$ cat src/rtl/spike_event_bridge_if.sv
// spike_event_bridge_if
// Downstream spike-event handshake bundle (valid/ready plus spike address).
//   valid : source has a spike on addr
//   addr  : spike neuron address
//   ready : sink accepts the spike; a transfer happens when valid && ready
// Modports: master = spike source (bridge side), slave = spike consumer.
interface spike_event_bridge_if #(
  parameter int ADDR_WIDTH = 14
);
  logic                  valid;
  logic [ADDR_WIDTH-1:0] addr;
  logic                  ready;

  modport master (output valid, output addr, input ready);
  modport slave  (input valid, input addr, output ready);
endinterface

$ cat src/rtl/spike_event_bridge.sv
// spike_event_bridge
// Buffers a valid-only spike stream from an SNN core and forwards it over a
// valid/ready handshake, signalling a timestep boundary once every spike of
// the closed timestep has been handed off.
// Ports:
//   clk, rst             : clock, asynchronous active-high reset
//   i_spike_in_valid/addr: upstream spike strobe and address (no backpressure)
//   i_timestep_done      : upstream one-cycle timestep-finished pulse
//   spike_event (master) : downstream valid/addr/ready handshake
//   o_timestep_done      : one-cycle pulse, closed timestep fully delivered
//   o_fifo_count         : registered occupancy (includes output register)
//   o_overflow           : sticky, a spike was dropped
//   o_drop_count         : saturating dropped-spike count
//   o_proto_err          : sticky, timestep pulse received while not idle
//   i_clear_status       : synchronous clear of the status flags
// Optional build macro: SPIKE_ADDR_REMAP_EN adds ADDR_OFFSET to each address
// at enqueue (modulo 2^ADDR_WIDTH); without it addresses pass unchanged.
module spike_event_bridge #(
  parameter int ADDR_WIDTH  = 14,
  parameter int DEPTH       = 64,
  parameter int CNT_WIDTH   = 16,
  parameter int ADDR_OFFSET = 0
) (
  input  logic                    clk,
  input  logic                    rst,
  input  logic                    i_spike_in_valid,
  input  logic [ADDR_WIDTH-1:0]   i_spike_in_addr,
  input  logic                    i_timestep_done,
  spike_event_bridge_if.master    spike_event,
  output logic                    o_timestep_done,
  output logic [$clog2(DEPTH):0]  o_fifo_count,
  output logic                    o_overflow,
  output logic [CNT_WIDTH-1:0]    o_drop_count,
  output logic                    o_proto_err,
  input  logic                    i_clear_status
);
  localparam int PTR_W = $clog2(DEPTH);
  localparam int CW    = PTR_W + 1;

  typedef enum logic [1:0] {
    ST_IDLE  = 2'd0,
    ST_DRAIN = 2'd1,
    ST_DONE  = 2'd2
  } state_e;

  // Storage RAM; the output register holds one more entry.
  logic [ADDR_WIDTH-1:0] mem_q [DEPTH];

  logic [PTR_W-1:0]      rd_ptr_q, rd_ptr_d;
  logic [PTR_W-1:0]      wr_ptr_q, wr_ptr_d;
  logic [CW-1:0]         cnt_q, cnt_d;
  logic                  out_valid_q, out_valid_d;
  logic [ADDR_WIDTH-1:0] out_addr_q, out_addr_d;
  logic                  overflow_q, overflow_d;
  logic [CNT_WIDTH-1:0]  drop_count_q, drop_count_d;
  logic                  proto_err_q, proto_err_d;

  state_e                state_q;
  logic [CNT_WIDTH-1:0]  pend_q;
  logic                  ts_done_q;

  logic                  pop_s, full_s, drop_s, accept_s, mem_we_s, proto_set_s;
  logic [CW-1:0]         ram_cnt_s;
  logic [ADDR_WIDTH-1:0] wdata_s;

`ifdef SPIKE_ADDR_REMAP_EN
  assign wdata_s = i_spike_in_addr + ADDR_WIDTH'(ADDR_OFFSET);
`else
  logic unused_offset_s;
  assign unused_offset_s = ^ADDR_OFFSET;
  assign wdata_s         = i_spike_in_addr;
`endif

  // Buffer control: push/pop decisions, output-stage refill and occupancy.
  always_comb begin
    pop_s       = out_valid_q & spike_event.ready;
    full_s      = (cnt_q == CW'(DEPTH));
    drop_s      = i_spike_in_valid & full_s & ~pop_s;
    accept_s    = i_spike_in_valid & ~drop_s;
    // RAM holds everything except the entry sitting in the output register.
    ram_cnt_s   = cnt_q - {{(CW-1){1'b0}}, out_valid_q};
    out_valid_d = out_valid_q;
    out_addr_d  = out_addr_q;
    rd_ptr_d    = rd_ptr_q;
    mem_we_s    = 1'b0;
    if (!out_valid_q || pop_s) begin
      if (ram_cnt_s != {CW{1'b0}}) begin
        out_valid_d = 1'b1;
        out_addr_d  = mem_q[rd_ptr_q];
        rd_ptr_d    = rd_ptr_q + PTR_W'(1);
        mem_we_s    = accept_s;
      end else if (accept_s) begin
        // Empty RAM: bypass straight into the output register.
        out_valid_d = 1'b1;
        out_addr_d  = wdata_s;
      end else begin
        out_valid_d = 1'b0;
      end
    end else begin
      mem_we_s = accept_s;
    end
    if (mem_we_s) begin
      wr_ptr_d = wr_ptr_q + PTR_W'(1);
    end else begin
      wr_ptr_d = wr_ptr_q;
    end
    case ({accept_s, pop_s})
      2'b10:   cnt_d = cnt_q + CW'(1);
      2'b01:   cnt_d = cnt_q - CW'(1);
      default: cnt_d = cnt_q;
    endcase
  end

  // Sticky status: a drop or protocol error wins over a same-cycle clear.
  always_comb begin
    proto_set_s = i_timestep_done & (state_q != ST_IDLE);
    if (drop_s) begin
      overflow_d = 1'b1;
      if (i_clear_status) begin
        drop_count_d = CNT_WIDTH'(1);
      end else if (&drop_count_q) begin
        drop_count_d = drop_count_q;
      end else begin
        drop_count_d = drop_count_q + CNT_WIDTH'(1);
      end
    end else if (i_clear_status) begin
      overflow_d   = 1'b0;
      drop_count_d = {CNT_WIDTH{1'b0}};
    end else begin
      overflow_d   = overflow_q;
      drop_count_d = drop_count_q;
    end
    if (proto_set_s) begin
      proto_err_d = 1'b1;
    end else if (i_clear_status) begin
      proto_err_d = 1'b0;
    end else begin
      proto_err_d = proto_err_q;
    end
  end

  // Datapath and status registers.
  always_ff @(posedge clk or posedge rst) begin
    if (rst) begin
      rd_ptr_q     <= {PTR_W{1'b0}};
      wr_ptr_q     <= {PTR_W{1'b0}};
      cnt_q        <= {CW{1'b0}};
      out_valid_q  <= 1'b0;
      out_addr_q   <= {ADDR_WIDTH{1'b0}};
      overflow_q   <= 1'b0;
      drop_count_q <= {CNT_WIDTH{1'b0}};
      proto_err_q  <= 1'b0;
    end else begin
      rd_ptr_q     <= rd_ptr_d;
      wr_ptr_q     <= wr_ptr_d;
      cnt_q        <= cnt_d;
      out_valid_q  <= out_valid_d;
      out_addr_q   <= out_addr_d;
      overflow_q   <= overflow_d;
      drop_count_q <= drop_count_d;
      proto_err_q  <= proto_err_d;
    end
  end

  // Spike storage RAM (contents need no reset; pointers qualify them).
  always_ff @(posedge clk) begin
    if (mem_we_s) begin
      mem_q[wr_ptr_q] <= wdata_s;
    end
  end

  // Timestep FSM: pend counts the closed timestep's spikes still to leave.
  // Because the buffer is in order, the first pend pops are exactly those.
  always_ff @(posedge clk or posedge rst) begin
    if (rst) begin
      state_q   <= ST_IDLE;
      pend_q    <= {CNT_WIDTH{1'b0}};
      ts_done_q <= 1'b0;
    end else begin
      case (state_q)
        ST_IDLE: begin
          ts_done_q <= 1'b0;
          if (i_timestep_done) begin
            // cnt_d already counts the same-cycle push and pop.
            if (cnt_d == {CW{1'b0}}) begin
              state_q   <= ST_DONE;
              ts_done_q <= 1'b1;
            end else begin
              state_q <= ST_DRAIN;
              pend_q  <= CNT_WIDTH'(cnt_d);
            end
          end
        end
        ST_DRAIN: begin
          ts_done_q <= 1'b0;
          if (pop_s) begin
            pend_q <= pend_q - CNT_WIDTH'(1);
            if (pend_q == CNT_WIDTH'(1)) begin
              state_q   <= ST_DONE;
              ts_done_q <= 1'b1;
            end
          end
        end
        ST_DONE: begin
          ts_done_q <= 1'b0;
          state_q   <= ST_IDLE;
        end
        default: begin
          ts_done_q <= 1'b0;
          state_q   <= ST_IDLE;
        end
      endcase
    end
  end

  assign spike_event.valid = out_valid_q;
  assign spike_event.addr  = out_addr_q;
  assign o_timestep_done   = ts_done_q;
  assign o_fifo_count      = cnt_q;
  assign o_overflow        = overflow_q;
  assign o_drop_count      = drop_count_q;
  assign o_proto_err       = proto_err_q;
endmodule

$ cat src/flat_wrapper.sv
// flat-port wrapper written by rule: the top's interface ports become plain ports
module spike_event_bridge_flat 
#(
  parameter int ADDR_WIDTH  = 14,
  parameter int DEPTH       = 64,
  parameter int CNT_WIDTH   = 16,
  parameter int ADDR_OFFSET = 0
)
  (clk, rst, i_spike_in_valid, i_spike_in_addr, i_timestep_done, o_timestep_done, o_fifo_count, o_overflow, o_drop_count, o_proto_err, i_clear_status, spike_event_valid, spike_event_addr, spike_event_ready);
  spike_event_bridge_if #(.ADDR_WIDTH(ADDR_WIDTH)) spike_event_i ();
  input  logic clk;
  input  logic rst;
  input  logic i_spike_in_valid;
  input  logic [ADDR_WIDTH-1:0] i_spike_in_addr;
  input  logic i_timestep_done;
  output logic o_timestep_done;
  output logic [$clog2(DEPTH):0] o_fifo_count;
  output logic o_overflow;
  output logic [CNT_WIDTH-1:0] o_drop_count;
  output logic o_proto_err;
  input  logic i_clear_status;
  output wire logic [$bits(spike_event_i.valid)-1:0] spike_event_valid;
  output wire logic [$bits(spike_event_i.addr)-1:0] spike_event_addr;
  input wire logic [$bits(spike_event_i.ready)-1:0] spike_event_ready;
  assign spike_event_valid = spike_event_i.valid;
  assign spike_event_addr = spike_event_i.addr;
  assign spike_event_i.ready = spike_event_ready;
  spike_event_bridge #(.ADDR_WIDTH(ADDR_WIDTH), .DEPTH(DEPTH), .CNT_WIDTH(CNT_WIDTH), .ADDR_OFFSET(ADDR_OFFSET)) u_core (.clk(clk), .rst(rst), .i_spike_in_valid(i_spike_in_valid), .i_spike_in_addr(i_spike_in_addr), .i_timestep_done(i_timestep_done), .spike_event(spike_event_i), .o_timestep_done(o_timestep_done), .o_fifo_count(o_fifo_count), .o_overflow(o_overflow), .o_drop_count(o_drop_count), .o_proto_err(o_proto_err), .i_clear_status(i_clear_status));
endmodule
$ cat config.mk
export PLATFORM = ihp-sg13g2
export DESIGN_NAME = spike_event_bridge_flat
export DESIGN_NICKNAME = d
export VERILOG_FILES = /design/src/rtl/spike_event_bridge_if.sv /design/src/rtl/spike_event_bridge.sv /design/src/flat_wrapper.sv
export SDC_FILE = /design/constraint.sdc
export NUM_CORES = 1
export LEC_CHECK = 0
export ABC_AREA = 1
export BUFFER_PORTS_ARGS = -buffer_cell sg13g2_buf_2
export CAP_MARGIN = 10
export CORE_MARGIN = 17
export CORE_UTILIZATION = 37
export DETAILED_ROUTE_END_ITERATION = 8
export GPL_TIMING_DRIVEN = 0
export PLACE_DENSITY_LB_ADDON = 0.12
export SETUP_SLACK_MARGIN = 0.02
export SLEW_MARGIN = 5
export SYNTH_ARGS = -nofsm -noshare
export SYNTH_HDL_FRONTEND = slang
export SYNTH_SLANG_ARGS = --single-unit
$ cat constraint.sdc
create_clock -name clk -period 3.2 [get_ports clk]
set_clock_uncertainty 0.05 [all_clocks]
set_input_delay 0.48 -clock clk [delete_from_list [all_inputs] [get_ports clk]]
set_output_delay 0.48 -clock clk [all_outputs]
set_load 0.01 [all_outputs]
$ cat ihp-sg13g2_excerpts/config.mk
# Excerpt of ihp-sg13g2/config.mk
# The design's config.mk overrides what is set with ?=.
export DONT_USE_CELLS += \
sg13g2_lgcp_1 \
sg13g2_sighold \
sg13g2_slgcp_1 \
sg13g2_dfrbp_2
export CORE_MARGIN ?= 17.5
export PLACE_DENSITY ?= 0.65
export MIN_ROUTING_LAYER    ?= Metal2
export MAX_ROUTING_LAYER    ?= Metal5
$ cat ihp-sg13g2_excerpts/tech.lef
# Excerpt of ihp-sg13g2/lef/sg13g2_tech.lef
LAYER Metal2
  TYPE ROUTING ;
  DIRECTION VERTICAL ;
  PITCH 0.48 ;
  WIDTH 0.20 ;
END Metal2
LAYER Metal3
  TYPE ROUTING ;
  DIRECTION HORIZONTAL ;
  PITCH 0.42 ;
  WIDTH 0.20 ;
END Metal3
LAYER Metal4
  TYPE ROUTING ;
  DIRECTION VERTICAL ;
  PITCH 0.48 ;
  WIDTH 0.20 ;
END Metal4
LAYER Metal5
  TYPE ROUTING ;
  DIRECTION HORIZONTAL ;
  PITCH 0.42 ;
  WIDTH 0.20 ;
END Metal5
# Excerpt of ihp-sg13g2/lef/sg13g2_stdcell.lef
SITE CoreSite
  CLASS CORE ;
  SIZE 0.48 BY 3.78 ;
END CoreSite
$ cat ihp-sg13g2_excerpts/setRC.tcl
# Excerpt of ihp-sg13g2/setRC.tcl
# Resistance in kohm and capacitance in pF, per um of wire. Final timing uses extracted values instead.
set_layer_rc -layer Metal2 -resistance 2.53519E-03 -capacitance 1.69121E-04
set_layer_rc -layer Metal3 -resistance 1.54329E-03 -capacitance 1.82832E-04
set_layer_rc -layer Metal4 -resistance 6.31424E-04 -capacitance 1.66454E-04
set_layer_rc -layer Metal5 -resistance 6.84051E-04 -capacitance 8.57431E-05
set_wire_rc -signal -resistance 2.07259E-03 -capacitance 1.73072E-04
set_wire_rc -clock -resistance 2.48603E-03 -capacitance 1.44812E-04
$ cat ihp-sg13g2_excerpts/cells.lib
/* Parts of the Liberty data used for synthesis and timing (excerpt, values as in the source).
   Cells: for some kinds of gate, the type with the most instances after synthesis of run 1. It also
   covers part of the worst setup path after layout of run 1. Some of that path's arcs have their
   delay table, with only the index points near the path's slews and loads. Where several tables fit
   an arc's edges, the slowest sets its delay; tables that set no delay on this path are left out.
   Everything else is left out. */
/* ihp-sg13g2/lib/sg13g2_stdcell_typ_1p20V_25C.lib */
library (sg13g2_stdcell_typ_1p20V_25C) {
  delay_model : table_lookup;
  capacitive_load_unit (1,pf);
  leakage_power_unit : "1pW";
  time_unit : "1ns";
  voltage_unit : "1V";
  input_threshold_pct_fall : 50;
  input_threshold_pct_rise : 50;
  nom_temperature : 25;
  nom_voltage : 1.2;
  output_threshold_pct_fall : 50;
  output_threshold_pct_rise : 50;
  slew_lower_threshold_pct_fall : 20;
  slew_lower_threshold_pct_rise : 20;
  slew_upper_threshold_pct_fall : 80;
  slew_upper_threshold_pct_rise : 80;
  operating_conditions (sg13g2_stdcell_typ_1p20V_25C) {
    process : 1;
    temperature : 25;
    voltage : 1.2;
  }
  lu_table_template (TIMING_DELAY_7x7ds1) {
    variable_1 : input_net_transition;
    variable_2 : total_output_net_capacitance;
  }
  cell (sg13g2_a21oi_1) {
    area : 9.072;
    pin (Y) {
      direction : "output";
      function : "!((A1*A2)+B1)";
      timing () {
        related_pin : "B1";
        timing_sense : negative_unate;
        timing_type : combinational;
        when : "(A1 * !A2)";
        cell_fall (TIMING_DELAY_7x7ds1) {
          index_1 ("0.0966, 0.174, 0.3294");
          index_2 ("0.001, 0.0234, 0.039");
          values ( \
            "0.0440485, 0.120523, 0.158282", \
            "0.0556424, 0.155019, 0.199287", \
            "0.0705636, 0.206756, 0.263456" \
          );
        }
      }
    }
    pin (A1) {
      direction : "input";
      capacitance : 0.00301392;
      rise_capacitance : 0.00298592;
      fall_capacitance : 0.00304192;
    }
    pin (A2) {
      direction : "input";
      capacitance : 0.00304949;
      rise_capacitance : 0.00309582;
      fall_capacitance : 0.00300316;
    }
    pin (B1) {
      direction : "input";
      capacitance : 0.00287829;
      rise_capacitance : 0.0029488;
      fall_capacitance : 0.00280779;
    }
  }
  cell (sg13g2_buf_2) {
    area : 9.072;
    pin (X) {
      direction : "output";
      function : "A";
      timing () {
        related_pin : "A";
        timing_sense : positive_unate;
        timing_type : combinational;
        cell_rise (TIMING_DELAY_7x7ds1) {
          index_1 ("0.3294, 0.6408");
          index_2 ("0.078, 0.1296, 0.216");
          values ( \
            "0.272788, 0.344359, 0.46425", \
            "0.330368, 0.401223, 0.520785" \
          );
        }
      }
    }
    pin (A) {
      direction : "input";
      capacitance : 0.00261926;
      rise_capacitance : 0.002663;
      fall_capacitance : 0.00257552;
    }
  }
  cell (sg13g2_dfrbpq_1) {
    area : 48.9888;
    cell_leakage_power : 510.516;
    pin (Q) {
      direction : "output";
      function : "IQ";
    }
    pin (CLK) {
      direction : "input";
      capacitance : 0.00276968;
      rise_capacitance : 0.00296935;
      fall_capacitance : 0.00253673;
    }
    pin (D) {
      direction : "input";
      capacitance : 0.00141962;
      rise_capacitance : 0.00140953;
      fall_capacitance : 0.00142972;
    }
    pin (RESET_B) {
      direction : "input";
      capacitance : 0.00508666;
      rise_capacitance : 0.00509659;
      fall_capacitance : 0.00507838;
    }
    ff (IQ,IQN) {
      clear : "RESET_B'";
      clocked_on : "CLK";
      next_state : "D";
    }
  }
  cell (sg13g2_inv_1) {
    area : 5.4432;
    pin (Y) {
      direction : "output";
      function : "!(A)";
      timing () {
        related_pin : "A";
        timing_sense : negative_unate;
        timing_type : combinational;
        cell_rise (TIMING_DELAY_7x7ds1) {
          index_1 ("0.0186, 0.0966");
          index_2 ("0.001, 0.0234");
          values ( \
            "0.0205647, 0.0848969", \
            "0.0398334, 0.127379" \
          );
        }
      }
    }
    pin (A) {
      direction : "input";
      capacitance : 0.00286745;
      rise_capacitance : 0.0029192;
      fall_capacitance : 0.00281571;
    }
  }
  cell (sg13g2_nand2_1) {
    area : 7.2576;
    cell_leakage_power : 81.2456;
    pin (Y) {
      direction : "output";
      function : "!(A*B)";
    }
    pin (A) {
      direction : "input";
      capacitance : 0.00288593;
      rise_capacitance : 0.00292764;
      fall_capacitance : 0.00284422;
    }
    pin (B) {
      direction : "input";
      capacitance : 0.00297812;
      rise_capacitance : 0.00309603;
      fall_capacitance : 0.0028602;
    }
  }
  cell (sg13g2_nand3_1) {
    area : 9.072;
    pin (Y) {
      direction : "output";
      function : "!(A*B*C)";
      timing () {
        related_pin : "A";
        timing_sense : negative_unate;
        timing_type : combinational;
        cell_rise (TIMING_DELAY_7x7ds1) {
          index_1 ("0.3294, 0.6408");
          index_2 ("0.001, 0.0234, 0.039");
          values ( \
            "0.0764684, 0.219743, 0.282208", \
            "0.093772, 0.296743, 0.380926" \
          );
        }
      }
    }
    pin (A) {
      direction : "input";
      capacitance : 0.00287977;
      rise_capacitance : 0.00291574;
      fall_capacitance : 0.0028438;
    }
    pin (B) {
      direction : "input";
      capacitance : 0.00300949;
      rise_capacitance : 0.00311491;
      fall_capacitance : 0.00290407;
    }
    pin (C) {
      direction : "input";
      capacitance : 0.00297917;
      rise_capacitance : 0.00310025;
      fall_capacitance : 0.00285809;
    }
  }
  cell (sg13g2_o21ai_1) {
    area : 9.072;
    cell_leakage_power : 126.64;
    pin (Y) {
      direction : "output";
      function : "!((A1+A2)*B1)";
      timing () {
        related_pin : "A2";
        timing_sense : negative_unate;
        timing_type : combinational;
        cell_rise (TIMING_DELAY_7x7ds1) {
          index_1 ("0.0966, 0.174");
          index_2 ("0.001, 0.0234");
          values ( \
            "0.0878974, 0.251992", \
            "0.108542, 0.286795" \
          );
        }
      }
    }
    pin (A1) {
      direction : "input";
      capacitance : 0.00337155;
      rise_capacitance : 0.00346418;
      fall_capacitance : 0.00327892;
    }
    pin (A2) {
      direction : "input";
      capacitance : 0.0033406;
      rise_capacitance : 0.00352754;
      fall_capacitance : 0.00315366;
    }
    pin (B1) {
      direction : "input";
      capacitance : 0.00320963;
      rise_capacitance : 0.00329962;
      fall_capacitance : 0.00311964;
    }
  }
}
* Cells and area after synthesis of run 1, for the excerpt's cell types *
instances and area
  library cell      number  area (um2)
  nand2_1           1188    8622.0
  o21ai_1           981     8899.6
  dfrbpq_1          967     47372.2
  nand3_1           613     5561.1
  buf_2             201     1823.5
  a21oi_1           166     1506.0
  inv_1             89      484.4
  other types (24)  991     8924.6
  all cells         5196    83193.4

* Slew, load and delay along the final worst setup path of run 1 *
Extracted parasitics: loads include the wires, and delays are computed at the effective capacitance, not at the whole load.

launch
  path kind = register to register
  launch clock arrival = 0.4202 ns

arcs
  library cell  pins      transitions   wire delay to the input (ns)  input slew (ns)  output load (pF)  arc delay (ns)
  dfrbpq_1      CLK -> Q  rise -> fall  0.0000                        0.0264           0.0074            0.1738
  inv_1         A -> Y    fall -> rise  0.0001                        0.0319           0.0029            0.0297
  buf_1         A -> X    rise -> rise  0.0000                        0.0224           0.0137            0.0884
  buf_1         A -> X    rise -> rise  0.0001                        0.0637           0.0528            0.2158
  buf_1         A -> X    rise -> rise  0.0022                        0.2198           0.0228            0.1782
  buf_1         A -> X    rise -> rise  0.0005                        0.1014           0.0324            0.1754
  buf_1         A -> X    rise -> rise  0.0004                        0.1376           0.0911            0.3460
  buf_2         A -> X    rise -> rise  0.0027                        0.3736           0.1744            0.4108
  nand3_1       C -> Y    rise -> fall  0.0039                        0.3579           0.0123            0.2146
  nand3_1       C -> Y    fall -> rise  0.0002                        0.1498           0.0098            0.1094
  nand3_1       A -> Y    rise -> fall  0.0001                        0.0957           0.0498            0.3730
  nand3_1       A -> Y    fall -> rise  0.0026                        0.4282           0.0190            0.2119
  nand3_1       A -> Y    rise -> fall  0.0005                        0.1780           0.0078            0.1374
  a21oi_1       A2 -> Y   fall -> rise  0.0001                        0.1084           0.0319            0.2727
  a21oi_1       B1 -> Y   rise -> fall  0.0012                        0.2896           0.0052            0.0907
  o21ai_1       A2 -> Y   fall -> rise  0.0000                        0.1025           0.0020            0.0968

end of the path
  data arrival time = 3.5597 ns
  required time = 3.4284 ns
  slack = -0.1313 ns

==> impl_metrics.env, run 1 <==
export IMPL_finalMaxSlewViolations=0
export IMPL_power_density_nw_per_um2=526
export IMPL_min_period_over_period_pct=104
export IMPL_slew_headroom_pct=69.2
export IMPL_final_util_pct=46.0
export IMPL_ctsHoldBuffers=0
export IMPL_hold_ws_ns=0.234
export IMPL_path_class="reg2reg"
export IMPL_place_inst=6629
export IMPL_coreArea_um2=222000
export IMPL_fin_cells=6821
export IMPL_setup_slack_ns=-0.131
export IMPL_synth_simple_area_share_pct=22.7
export IMPL_netlist_instances=5196
export IMPL_maxCapViolCount=0
export IMPL_grt_setup_unrepaired="no"
export IMPL_cp_data_required_time_ns=3.43
export IMPL_rr_startpoint="u_core.rd_ptr_q[1]"
export IMPL_worst_slew_pin_slew_ns=0.773
export IMPL_cts_sinks=967
export IMPL_dr_wl_metal4_um=48700
export IMPL_place_congestion=0.585
export IMPL_violations="max-fanout violations, negative setup slack"
export IMPL_synth_cell_types=31
export IMPL_start_util_pct=37.5
export IMPL_drtAntennaViolNets=0
export IMPL_final_common_cell="nand2_1"
export IMPL_seq_area_frac_synth_pct=56.9
export IMPL_drt_initial_drc_count=5827
export IMPL_remaining_drc_errors=0
export IMPL_wl_metal2_um=143000
export IMPL_regToRegSetupSlack_ns=-0.13
export IMPL_grt_max_degree=17
export IMPL_final_cell_mix="1188 x nand2_1, 981 x o21ai_1, 967 x dfrbpq_1"
export IMPL_cts_tree="built"
export IMPL_drtPass1Iterations=5
export IMPL_wl_metal3_um=168000
export IMPL_synth_xor_area_share_pct=0.297
export IMPL_grt_pass1_vias=42800
export IMPL_arrival_ns=3.56
export IMPL_tapcell_inserted=0
export IMPL_hold_end="u_core.spike_event.addr[11]"
export IMPL_yosys_area_top_type_share_pct=56.9
export IMPL_area_growth_pct=22.7
export IMPL_start_kind="flop"
export IMPL_min_from="i_spike_in_addr[11]"
export IMPL_grt_usage_pct=17.9
export IMPL_synth_area_top_cells="dfrbpq_1 57%, o21ai_1 11%, nand2_1 10%, nand3_1 6.7%, nand2b_1 4.5%"
export IMPL_vias_per_cell=6.88
export IMPL_antenna_found_initial=7
export IMPL_yosysWarnings=1
export IMPL_final_area_um2=102000
export IMPL_placed_area_um2=93700
export IMPL_worst_r2r_path_depth=15
export IMPL_ys_ff_latch=967
export IMPL_hpwlAfterDp_um=286000
export IMPL_clk_pin_slew_ns=0.03
export IMPL_drive_above_1_share_pct=8.00
export IMPL_hold_class="in2reg"
export IMPL_setup_violations=9
export IMPL_clk_insertion_delay_late_ns=0.42
export IMPL_io_pins=61
export IMPL_ir_worst_vdd_v=0.0152
export IMPL_nFillCells=13400
export IMPL_die_h_um=508
export IMPL_cp_max_fo=8
export IMPL_post_cts_setup_buffers=0
export IMPL_place_ws_ns=-0.590
export IMPL_cts_root_buf="buf_16"
export IMPL_hold_viol_final=0
export IMPL_synth_cell_area_um2=83200
export IMPL_synth_comb_area_leader="simple AND/OR/NAND/NOR gates"
export IMPL_fmax_mhz=300
export IMPL_grt_pass1_wl_um=467000
export IMPL_htree_levels=5
export IMPL_rr_endpoint="u_core.spike_event.addr[4]"
export IMPL_synth_mux_area_share_pct=0.0654
export IMPL_layout_nets=6825
export IMPL_worstSetupEndpointType="flop"
export IMPL_port_buffers=60
export IMPL_cts_buffers=170
export IMPL_drv_fanout=3
export IMPL_die_x_um=508
export IMPL_overflow=0
export IMPL_rows=124
export IMPL_routed_wl_um=369000
export IMPL_clk_path_buf_depth=4
export IMPL_status="finished with violations"
export IMPL_finalCriticalPeriod_ns=3.33
export IMPL_via_count=47000
export IMPL_hold_path_depth=3
export IMPL_die_area_um2=258000
export IMPL_synth_compound_area_share_pct=14.3
export IMPL_synth_top_area_cell="dfrbpq_1"
export IMPL_avgSynthCellArea_um2=16.0
export IMPL_p_leak_uw=7.99
export IMPL_routedWlPerCell_um=54.1
## Yosys cell counts, drive strengths merged
cell and n:
a21o 5, nand4 1, tiehi 1, o21ai 981, nor2b 8, dfrbpq 967
and3 2, and2 6, a22oi 108, mux2 3, nor4 4, a21oi 170
xor2 3, nand3 613, nand2b 416, nand3b 4, nor2 58, nor3 24
buf 513, a221oi 15, nand2 1190, inv 90, xnor2 14
## worst max-delay path by stage
stage | start | to | slack, ns | depth (start not counted)
6_report | u_core.rd_ptr_q[1] | u_core.spike_event.addr[4] | -0.13 | 15
5_1_grt | u_core.spike_event.valid | u_core.mem_q[60][4] | 0.02 | 17
4_1_cts | u_core.rd_ptr_q[1] | u_core.spike_event.addr[9] | 0.02 | 15
3_5_place_dp | u_core.rd_ptr_q[0] | u_core.spike_event.addr[8] | -0.59 | 14
3_3_place_gp | u_core.rd_ptr_q[0] | u_core.spike_event.addr[0] | -0.29 | 13
2_1_floorplan | spike_event_ready | u_core.pend_q[0] | 1.19 | 20
## cell families after synthesis
logic type,count (synthesis)
AO/OA/AOI/OAI,1279
XOR/XNOR,17
buffers and inverters,603
flip-flops,967
multiplexers,3
other,1
AND/OR/NAND/NOR,2326
## what timing repair did
action | 4_1_cts | 5_1_grt
gates resized for setup | 32 | 70
endpoints found under the setup margin | 13 | 69
pin swaps | 1 | 5
hold endpoints to repair | 0 | 0
## final cells by class
| type | instances | area, um2 | area share [%] |
|---|---|---|---|
| sequential | 967 | 47400 | 46.4 |
| buffer | 513 | 4220 | 4.14 |
| timing repair buffer | 542 | 4270 | 4.18 |
| clock buffer | 177 | 8030 | 7.86 |
| clock inverter | 1 | 5.44 | 0.00533 |
| antenna | 10 | 54.4 | 0.0533 |
| multi-input combinational | 3625 | 31100 | 30.5 |
| inverter | 90 | 495 | 0.485 |
| tie | 896 | 6500 | 6.37 |
## registers in the layout, summed over array words and instances (netlist names)
register	cells
u_core.mem_q	896
u_core.o_drop_count	16
u_core.pend_q	16
u_core.spike_event.addr	14
u_core.o_fifo_count	7
u_core.rd_ptr_q	6
u_core.wr_ptr_q	6
u_core.state_q	2
u_core.o_overflow	1
u_core.o_proto_err	1
u_core.o_timestep_done	1
u_core.spike_event.valid	1
## worst max-delay path, stage by stage, from the launching register on
cell and delay (ns):
dfrbpq_1 0.17, inv_1 0.03, buf_1 0.09, buf_1 0.22
buf_1 0.18, buf_1 0.18, buf_1 0.35, buf_2 0.41
nand3_1 0.21, nand3_1 0.11, nand3_1 0.37, nand3_1 0.21
nand3_1 0.14, a21oi_1 0.27, a21oi_1 0.09, o21ai_1 0.10
## metal layers
layer	vias up	global-route usage, %	part of all wire [%]
Metal1	20600	-	-
Metal4	477	4.57	13
Metal3	3430	30.0	45
Metal5	-	1.29	2.7
Metal2	22500	36.5	39
## where the power goes
group,internal (uW),switching (uW),total (uW)
logic,4370,13700,18100
clock network,8060,4210,12300
registers,22000,1360,23400
total,34400,19300,53700
## stage by stage
step / power [uW] / setup TNS [ns]
floorplan: 30200 / 0
global placement: 38300 / -0.709
detailed placement: 40300 / -5.22
CTS: 52400 / 0
global route: 54600 / 0
finish: 53700 / -0.539
Power figures use the tool's default switching activity.
==> run 2: changes to the inputs <==
--- a/config.mk
+++ b/config.mk
@@ -9,9 +9,10 @@
 export BUFFER_PORTS_ARGS = -buffer_cell sg13g2_buf_2
 export CAP_MARGIN = 10
 export CORE_MARGIN = 17
-export CORE_UTILIZATION = 37
+export CORE_UTILIZATION = 60
 export DETAILED_ROUTE_END_ITERATION = 8
 export GPL_TIMING_DRIVEN = 0
+export HOLD_SLACK_MARGIN = 0.03
 export PLACE_DENSITY_LB_ADDON = 0.12
 export SETUP_SLACK_MARGIN = 0.02
 export SLEW_MARGIN = 5
==> run 2 against run 1 <==
  * The flow still finishes with violations (max-fanout violations, negative setup slack)
  * Hold slack barely moved
  * Cell area fell by 0.23%
  * Total power decreased by 2.6%
  * Critical path depth unchanged
  * Wire length fell by 11%
  * Flip-flop and latch count did not move
  * Critical endpoint unchanged
  * Highest routed layer unchanged
==> impl_metrics.env, run 2 (synthesis gave the netlist of run 1 again) <==
export IMPL_cp_max_fo=8
export IMPL_worst_slew_pin_slew_ns=0.714
export IMPL_cp_endpoint="u_core.spike_event.addr[4]"
export IMPL_coreArea_um2=138000
export IMPL_cts_tree="built"
export IMPL_crit_slowest_cell="buf_2"
export IMPL_finalMaxSlewViolations=0
export IMPL_wl_metal2_um=111000
export IMPL_htree_levels=5
export IMPL_ctsHoldBuffers=0
export IMPL_critPathMaxStageDelay_ns=0.35
export IMPL_hpwlAfterDp_um=253000
export IMPL_final_common_cell="nand2_1"
export IMPL_drtAntennaViolNets=0
export IMPL_cts_buffers=170
export IMPL_finalCriticalPeriod_ns=3.32
export IMPL_rr_startpoint="u_core.rd_ptr_q[0]"
export IMPL_fin_setup_tns_ns=-0.545
export IMPL_fmax_mhz=302
export IMPL_placed_area_um2=93700
export IMPL_clk_path_buf_depth=4
export IMPL_cts_sinks=967
export IMPL_final_area_um2=102000
export IMPL_io_pins=61
export IMPL_start_kind="flop"
export IMPL_clk_pin_slew_ns=0.03
export IMPL_place_congestion=0.665
export IMPL_die_x_um=406
export IMPL_largest_register="u_core.mem_q"
export IMPL_rows=98
export IMPL_hold_ws_ns=0.234
export IMPL_worstSetupEndpointType="flop"
export IMPL_violations="max-fanout violations, negative setup slack"
export IMPL_rr_endpoint="u_core.spike_event.addr[4]"
export IMPL_cts_root_buf="buf_16"
export IMPL_drv_fanout=2
export IMPL_port_buffers=60
export IMPL_grt_usage_pct=25.0
export IMPL_crit_family="buffers and inverters"
export IMPL_final_cell_mix="1187 x nand2_1, 981 x o21ai_1, 967 x dfrbpq_1"
export IMPL_post_cts_setup_buffers=0
export IMPL_setup_slack_ns=-0.115
export IMPL_hold_viol_final=0
export IMPL_regToRegSetupSlack_ns=-0.12
export IMPL_grt_pass1_vias=43800
export IMPL_crit_chain="buf_1 > buf_1 > buf_1 > buf_1 > buf_2 > buf_2 > buf_4 > o21ai_1 > o21ai_1 > nand3_1 > nand3_1 > nand3_1 > a21oi_1 > a21oi_1 > o21ai_1"
export IMPL_final_util_pct=73.9
export IMPL_setup_violations=10
export IMPL_grt_pass1_wl_um=432000
export IMPL_ir_worst_vdd_v=0.0317
export IMPL_antenna_found_initial=5
export IMPL_worst_path_stages=15
export IMPL_power_density_nw_per_um2=513
export IMPL_layout_nets=6826
export IMPL_drive_above_1_share_pct=7.25
export IMPL_drt_initial_drc_count=7351
export IMPL_drtPass1Iterations=6
export IMPL_cp_num_buf_inv=7
export IMPL_routed_wl_um=329000
export IMPL_crit_path_start="u_core.rd_ptr_q[0]"
export IMPL_overflow=0
export IMPL_start_util_pct=60.4
export IMPL_top_layer="Metal5"
export IMPL_maxCapViolCount=0
export IMPL_die_area_um2=165000
export IMPL_grt_max_degree=17
export IMPL_tapcell_inserted=0
export IMPL_worst_r2r_path_depth=15
export IMPL_remaining_drc_errors=0
export IMPL_routedWlPerCell_um=48.2
export IMPL_slew_headroom_pct=71.5
export IMPL_hold_class="reg2reg"
export IMPL_area_growth_pct=22.4
export IMPL_status="finished with violations"
export IMPL_wl_metal3_um=135000
export IMPL_p_leak_uw=2.87
export IMPL_dr_wl_metal4_um=65900
export IMPL_arrival_ns=3.53
export IMPL_path_class="reg2reg"
export IMPL_vias_per_cell=7.20
export IMPL_nFillCells=6188
export IMPL_via_count=49100
export IMPL_crit_top_cell="buf_1"
export IMPL_die_h_um=406
export IMPL_largest_reg_flops=896
export IMPL_min_period_over_period_pct=104
export IMPL_clk_insertion_delay_late_ns=0.41
export IMPL_grt_setup_unrepaired="no"
export IMPL_cp_data_required_time_ns=3.41
run 2: routing by layer:
layer	global-route usage [%]	vias up
Metal4	9.96	1032
Metal1	-	20500
Metal3	38.5	5054
Metal2	50.2	22400
Metal5	3.11	-
run 2: report_power, final:
group / switching, uW / total [uW] / internal, uW
combinational: 12500 / 16700 / 4250
sequential: 1470 / 23500 / 22000
clock: 4010 / 12100 / 8050
run 2: timing repair:
item                                    in CTS  in global routing
endpoints found under the hold margin        0                  0
endpoints found under the setup margin      10                 89
gates resized for setup                      7                 27
run 2: area by class of cell:
class                      count  area (um2)  area share, %
sequential                   967       47400           46.5
multi-input combinational   3625       31100           30.6
clock buffer                 177        8030           7.88
tie                          896        6500           6.38
buffer                       513        4200           4.13
timing repair buffer         543        4110           4.04
inverter                      90         495          0.486
clock inverter                 1        5.44        0.00534
antenna                        1        5.44        0.00534
run 2: worst reg2reg max path: cells and delay by family, from the launching register on:
family | cells | stage delay (ns)
flops | 1 | 0.17
compound gates | 5 | 0.75
simple gates | 3 | 0.55
buf+inv | 7 | 1.66
run 2: worst min-delay path by stage:
stage / from / endpoint / slack, ns / depth (start not counted)
after floorplan: u_core.mem_q[0][0] / u_core.mem_q[0][0] / 0.22 / 2
after global placement: u_core.mem_q[48][0] / u_core.mem_q[48][0] / 0.22 / 2
after detailed placement: u_core.mem_q[48][8] / u_core.mem_q[48][8] / 0.23 / 2
after CTS: i_timestep_done / u_core.state_q[1] / 0.16 / 3
after global routing: i_timestep_done / u_core.state_q[1] / 0.16 / 3
final: u_core.mem_q[4][5] / u_core.mem_q[4][5] / 0.23 / 2
run 2: metrics by stage:
step / total power (uW) / worst slack, ns / cells
detailed placement: 38800 / -0.355 / 6630
global route: 52700 / 0.0326 / 6812
finish: 52300 / -0.115 / 6813
floorplan: 30200 / 1.19 / 6091
CTS: 50700 / 0.0382 / 6808
global placement: 37000 / 0.144 / 6151
==> run 3: changes to the inputs <==
--- a/config.mk
+++ b/config.mk
@@ -10,6 +10,7 @@
 export CAP_MARGIN = 10
 export CORE_MARGIN = 17
 export CORE_UTILIZATION = 60
+export CTS_BUF_LIST = sg13g2_buf_8
 export DETAILED_ROUTE_END_ITERATION = 8
 export GPL_TIMING_DRIVEN = 0
 export HOLD_SLACK_MARGIN = 0.03
==> run 3 against run 2 <==
  * The run still ends with max-fanout violations, negative setup slack unresolved
  * Sequential share of layout area rose by 1.8 points
  * Wire length shrank 1.0%
  * Utilization down 2.8 points
  * Clock-buffer cell count unchanged
  * Die area unchanged
  * Clock power decreased by 39%
  * Sequential power is essentially flat
  * Hold slack lost 0.043 ns
  * Final cell count is the same
  * Fmax fell by 2.5%
  * Critical path type unchanged
  * Largest power group unchanged
==> impl_metrics.env, run 3 (synthesis gave the netlist of run 1 again) <==
export IMPL_drtPass1Iterations=5
export IMPL_cts_buffers=170
export IMPL_crit_family="buffers and inverters"
export IMPL_drt_initial_drc_count=7025
export IMPL_post_cts_setup_buffers=0
export IMPL_maxCapViolCount=0
export IMPL_die_h_um=406
export IMPL_ir_worst_vdd_v=0.0132
export IMPL_die_x_um=406
export IMPL_p_total_uw=47500
export IMPL_largest_register="u_core.mem_q"
export IMPL_grt_max_degree=17
export IMPL_grt_usage_pct=24.7
export IMPL_p_leak_uw=2.97
export IMPL_start_util_pct=60.4
export IMPL_area_growth_pct=17.8
export IMPL_min_period_over_period_pct=106
export IMPL_crit_chain="inv_1 > buf_1 > buf_1 > buf_1 > buf_1 > buf_1 > buf_1 > o21ai_1 > o21ai_1 > nand3_1 > nand3_1 > nand3_1 > a21oi_1 > a21oi_1 > o21ai_1"
export IMPL_routed_wl_um=325000
export IMPL_antenna_found_initial=7
export IMPL_port_buffers=60
export IMPL_rr_startpoint="u_core.rd_ptr_q[1]"
export IMPL_slew_headroom_pct=71.7
export IMPL_coreArea_um2=138000
export IMPL_setup_violations=11
export IMPL_cts_sinks=967
export IMPL_worst_slew_pin_slew_ns=0.710
export IMPL_setup_slack_ns=-0.201
export IMPL_rr_endpoint="u_core.spike_event.addr[1]"
export IMPL_wl_metal2_um=111000
export IMPL_drive_above_1_share_pct=7.19
export IMPL_path_class="reg2reg"
export IMPL_largest_reg_flops=896
export IMPL_die_area_um2=165000
export IMPL_cp_data_required_time_ns=3.47
export IMPL_clk_path_buf_depth=4
export IMPL_worst_r2r_path_depth=15
export IMPL_cp_max_fo=8
export IMPL_layout_nets=6826
export IMPL_crit_slowest_cell="buf_1"
export IMPL_status="finished with violations"
export IMPL_rows=98
export IMPL_finalMaxSlewViolations=0
export IMPL_final_cell_mix="1187 x nand2_1, 981 x o21ai_1, 967 x dfrbpq_1"
export IMPL_place_congestion=0.665
export IMPL_regToRegSetupSlack_ns=-0.20
export IMPL_routedWlPerCell_um=47.7
export IMPL_clk_insertion_delay_late_ns=0.47
export IMPL_start_kind="flop"
export IMPL_htree_levels=5
export IMPL_power_density_nw_per_um2=485
export IMPL_dr_wl_metal4_um=62400
export IMPL_violations="max-fanout violations, negative setup slack"
export IMPL_hold_end="u_core.o_proto_err"
export IMPL_wl_metal3_um=134000
export IMPL_final_util_pct=71.1
export IMPL_via_count=49000
export IMPL_cts_tree="built"
export IMPL_min_from="i_timestep_done"
export IMPL_worstSetupEndpointType="flop"
export IMPL_vias_per_cell=7.18
export IMPL_io_pins=61
export IMPL_nFillCells=6584
export IMPL_fmax_mhz=294
export IMPL_drv_fanout=2
export IMPL_hpwlAfterDp_um=253000
export IMPL_tapcell_inserted=0
export IMPL_arrival_ns=3.67
export IMPL_crit_top_cell="buf_1"
export IMPL_grt_pass1_wl_um=428000
export IMPL_grt_pass1_vias=43700
export IMPL_top_layer="Metal5"
export IMPL_remaining_drc_errors=0
export IMPL_cp_num_buf_inv=7
export IMPL_hold_class="in2reg"
export IMPL_clk_pin_slew_ns=0.04
export IMPL_finalCriticalPeriod_ns=3.40
export IMPL_critPathMaxStageDelay_ns=0.59
export IMPL_hold_path_depth=3
export IMPL_overflow=0
export IMPL_grt_setup_unrepaired="no"
export IMPL_final_common_cell="nand2_1"
export IMPL_cts_root_buf="buf_8"
export IMPL_fin_setup_tns_ns=-0.980
export IMPL_hold_viol_final=0
export IMPL_drtAntennaViolNets=0
-- run 3: layer usage --
layer	GRT usage (%)	vias to the layer above
Metal1	-	20500
Metal3	38.3	4989
Metal4	9.49	1069
Metal5	3.33	-
Metal2	49.3	22400
-- run 3: worst max-delay path by stage --
stage / cells past startpoint / to / slack, ns / from
global route: 17 / u_core.spike_event.addr[11] / 0.01 / u_core.rd_ptr_q[1]
detailed placement: 14 / u_core.spike_event.addr[4] / -0.35 / u_core.rd_ptr_q[0]
CTS: 15 / u_core.spike_event.addr[7] / 0.03 / u_core.rd_ptr_q[1]
global placement: 12 / u_core.spike_event.addr[4] / 0.14 / u_core.rd_ptr_q[0]
finish: 15 / u_core.spike_event.addr[1] / -0.20 / u_core.rd_ptr_q[1]
floorplan: 20 / u_core.pend_q[0] / 1.19 / spike_event_ready
-- run 3: report_power, final --
part	internal [uW]	switching, uW	total [uW]
sequential	21900	1450	23400
clock	4080	3310	7400
combinational	4240	12400	16700
total	30300	17200	47500
-- run 3: area by class of cell --
cell class,count,area [um2],area share (%)
antenna,1,5.44,0.00555
tie,896,6500,6.64
timing repair buffer,543,4110,4.19
sequential,967,47400,48.3
buffer,513,4200,4.29
clock buffer,177,4170,4.26
multi-input combinational,3625,31100,31.8
inverter,90,495,0.505
clock inverter,1,5.44,0.00555
-- run 3: stage by stage --
step                      std cells  hold WS [ns]  cell area (um2)  worst slack (ns)
after global placement         6151         0.225            90200             0.144
after detailed placement       6630         0.229            93700            -0.355
after CTS                      6808         0.139            97900            0.0281
after global routing           6813         0.116            98000            0.0113
final                          6813         0.191            98000            -0.201
after floorplan                6091         0.216            89700              1.19
-- run 3: what timing repair did --
item,in CTS,in global routing
endpoints found under the setup margin,10,83
endpoints found under the hold margin,0,0
resized for setup,7,23
hold buffers,0,0
-- run 3: worst min-delay path: cells and delay by family --
family | cells | cell delay [ns]
AOI/OAI and AO/OA | 1 | 0.06
buffers and inverters | 2 | 0.12
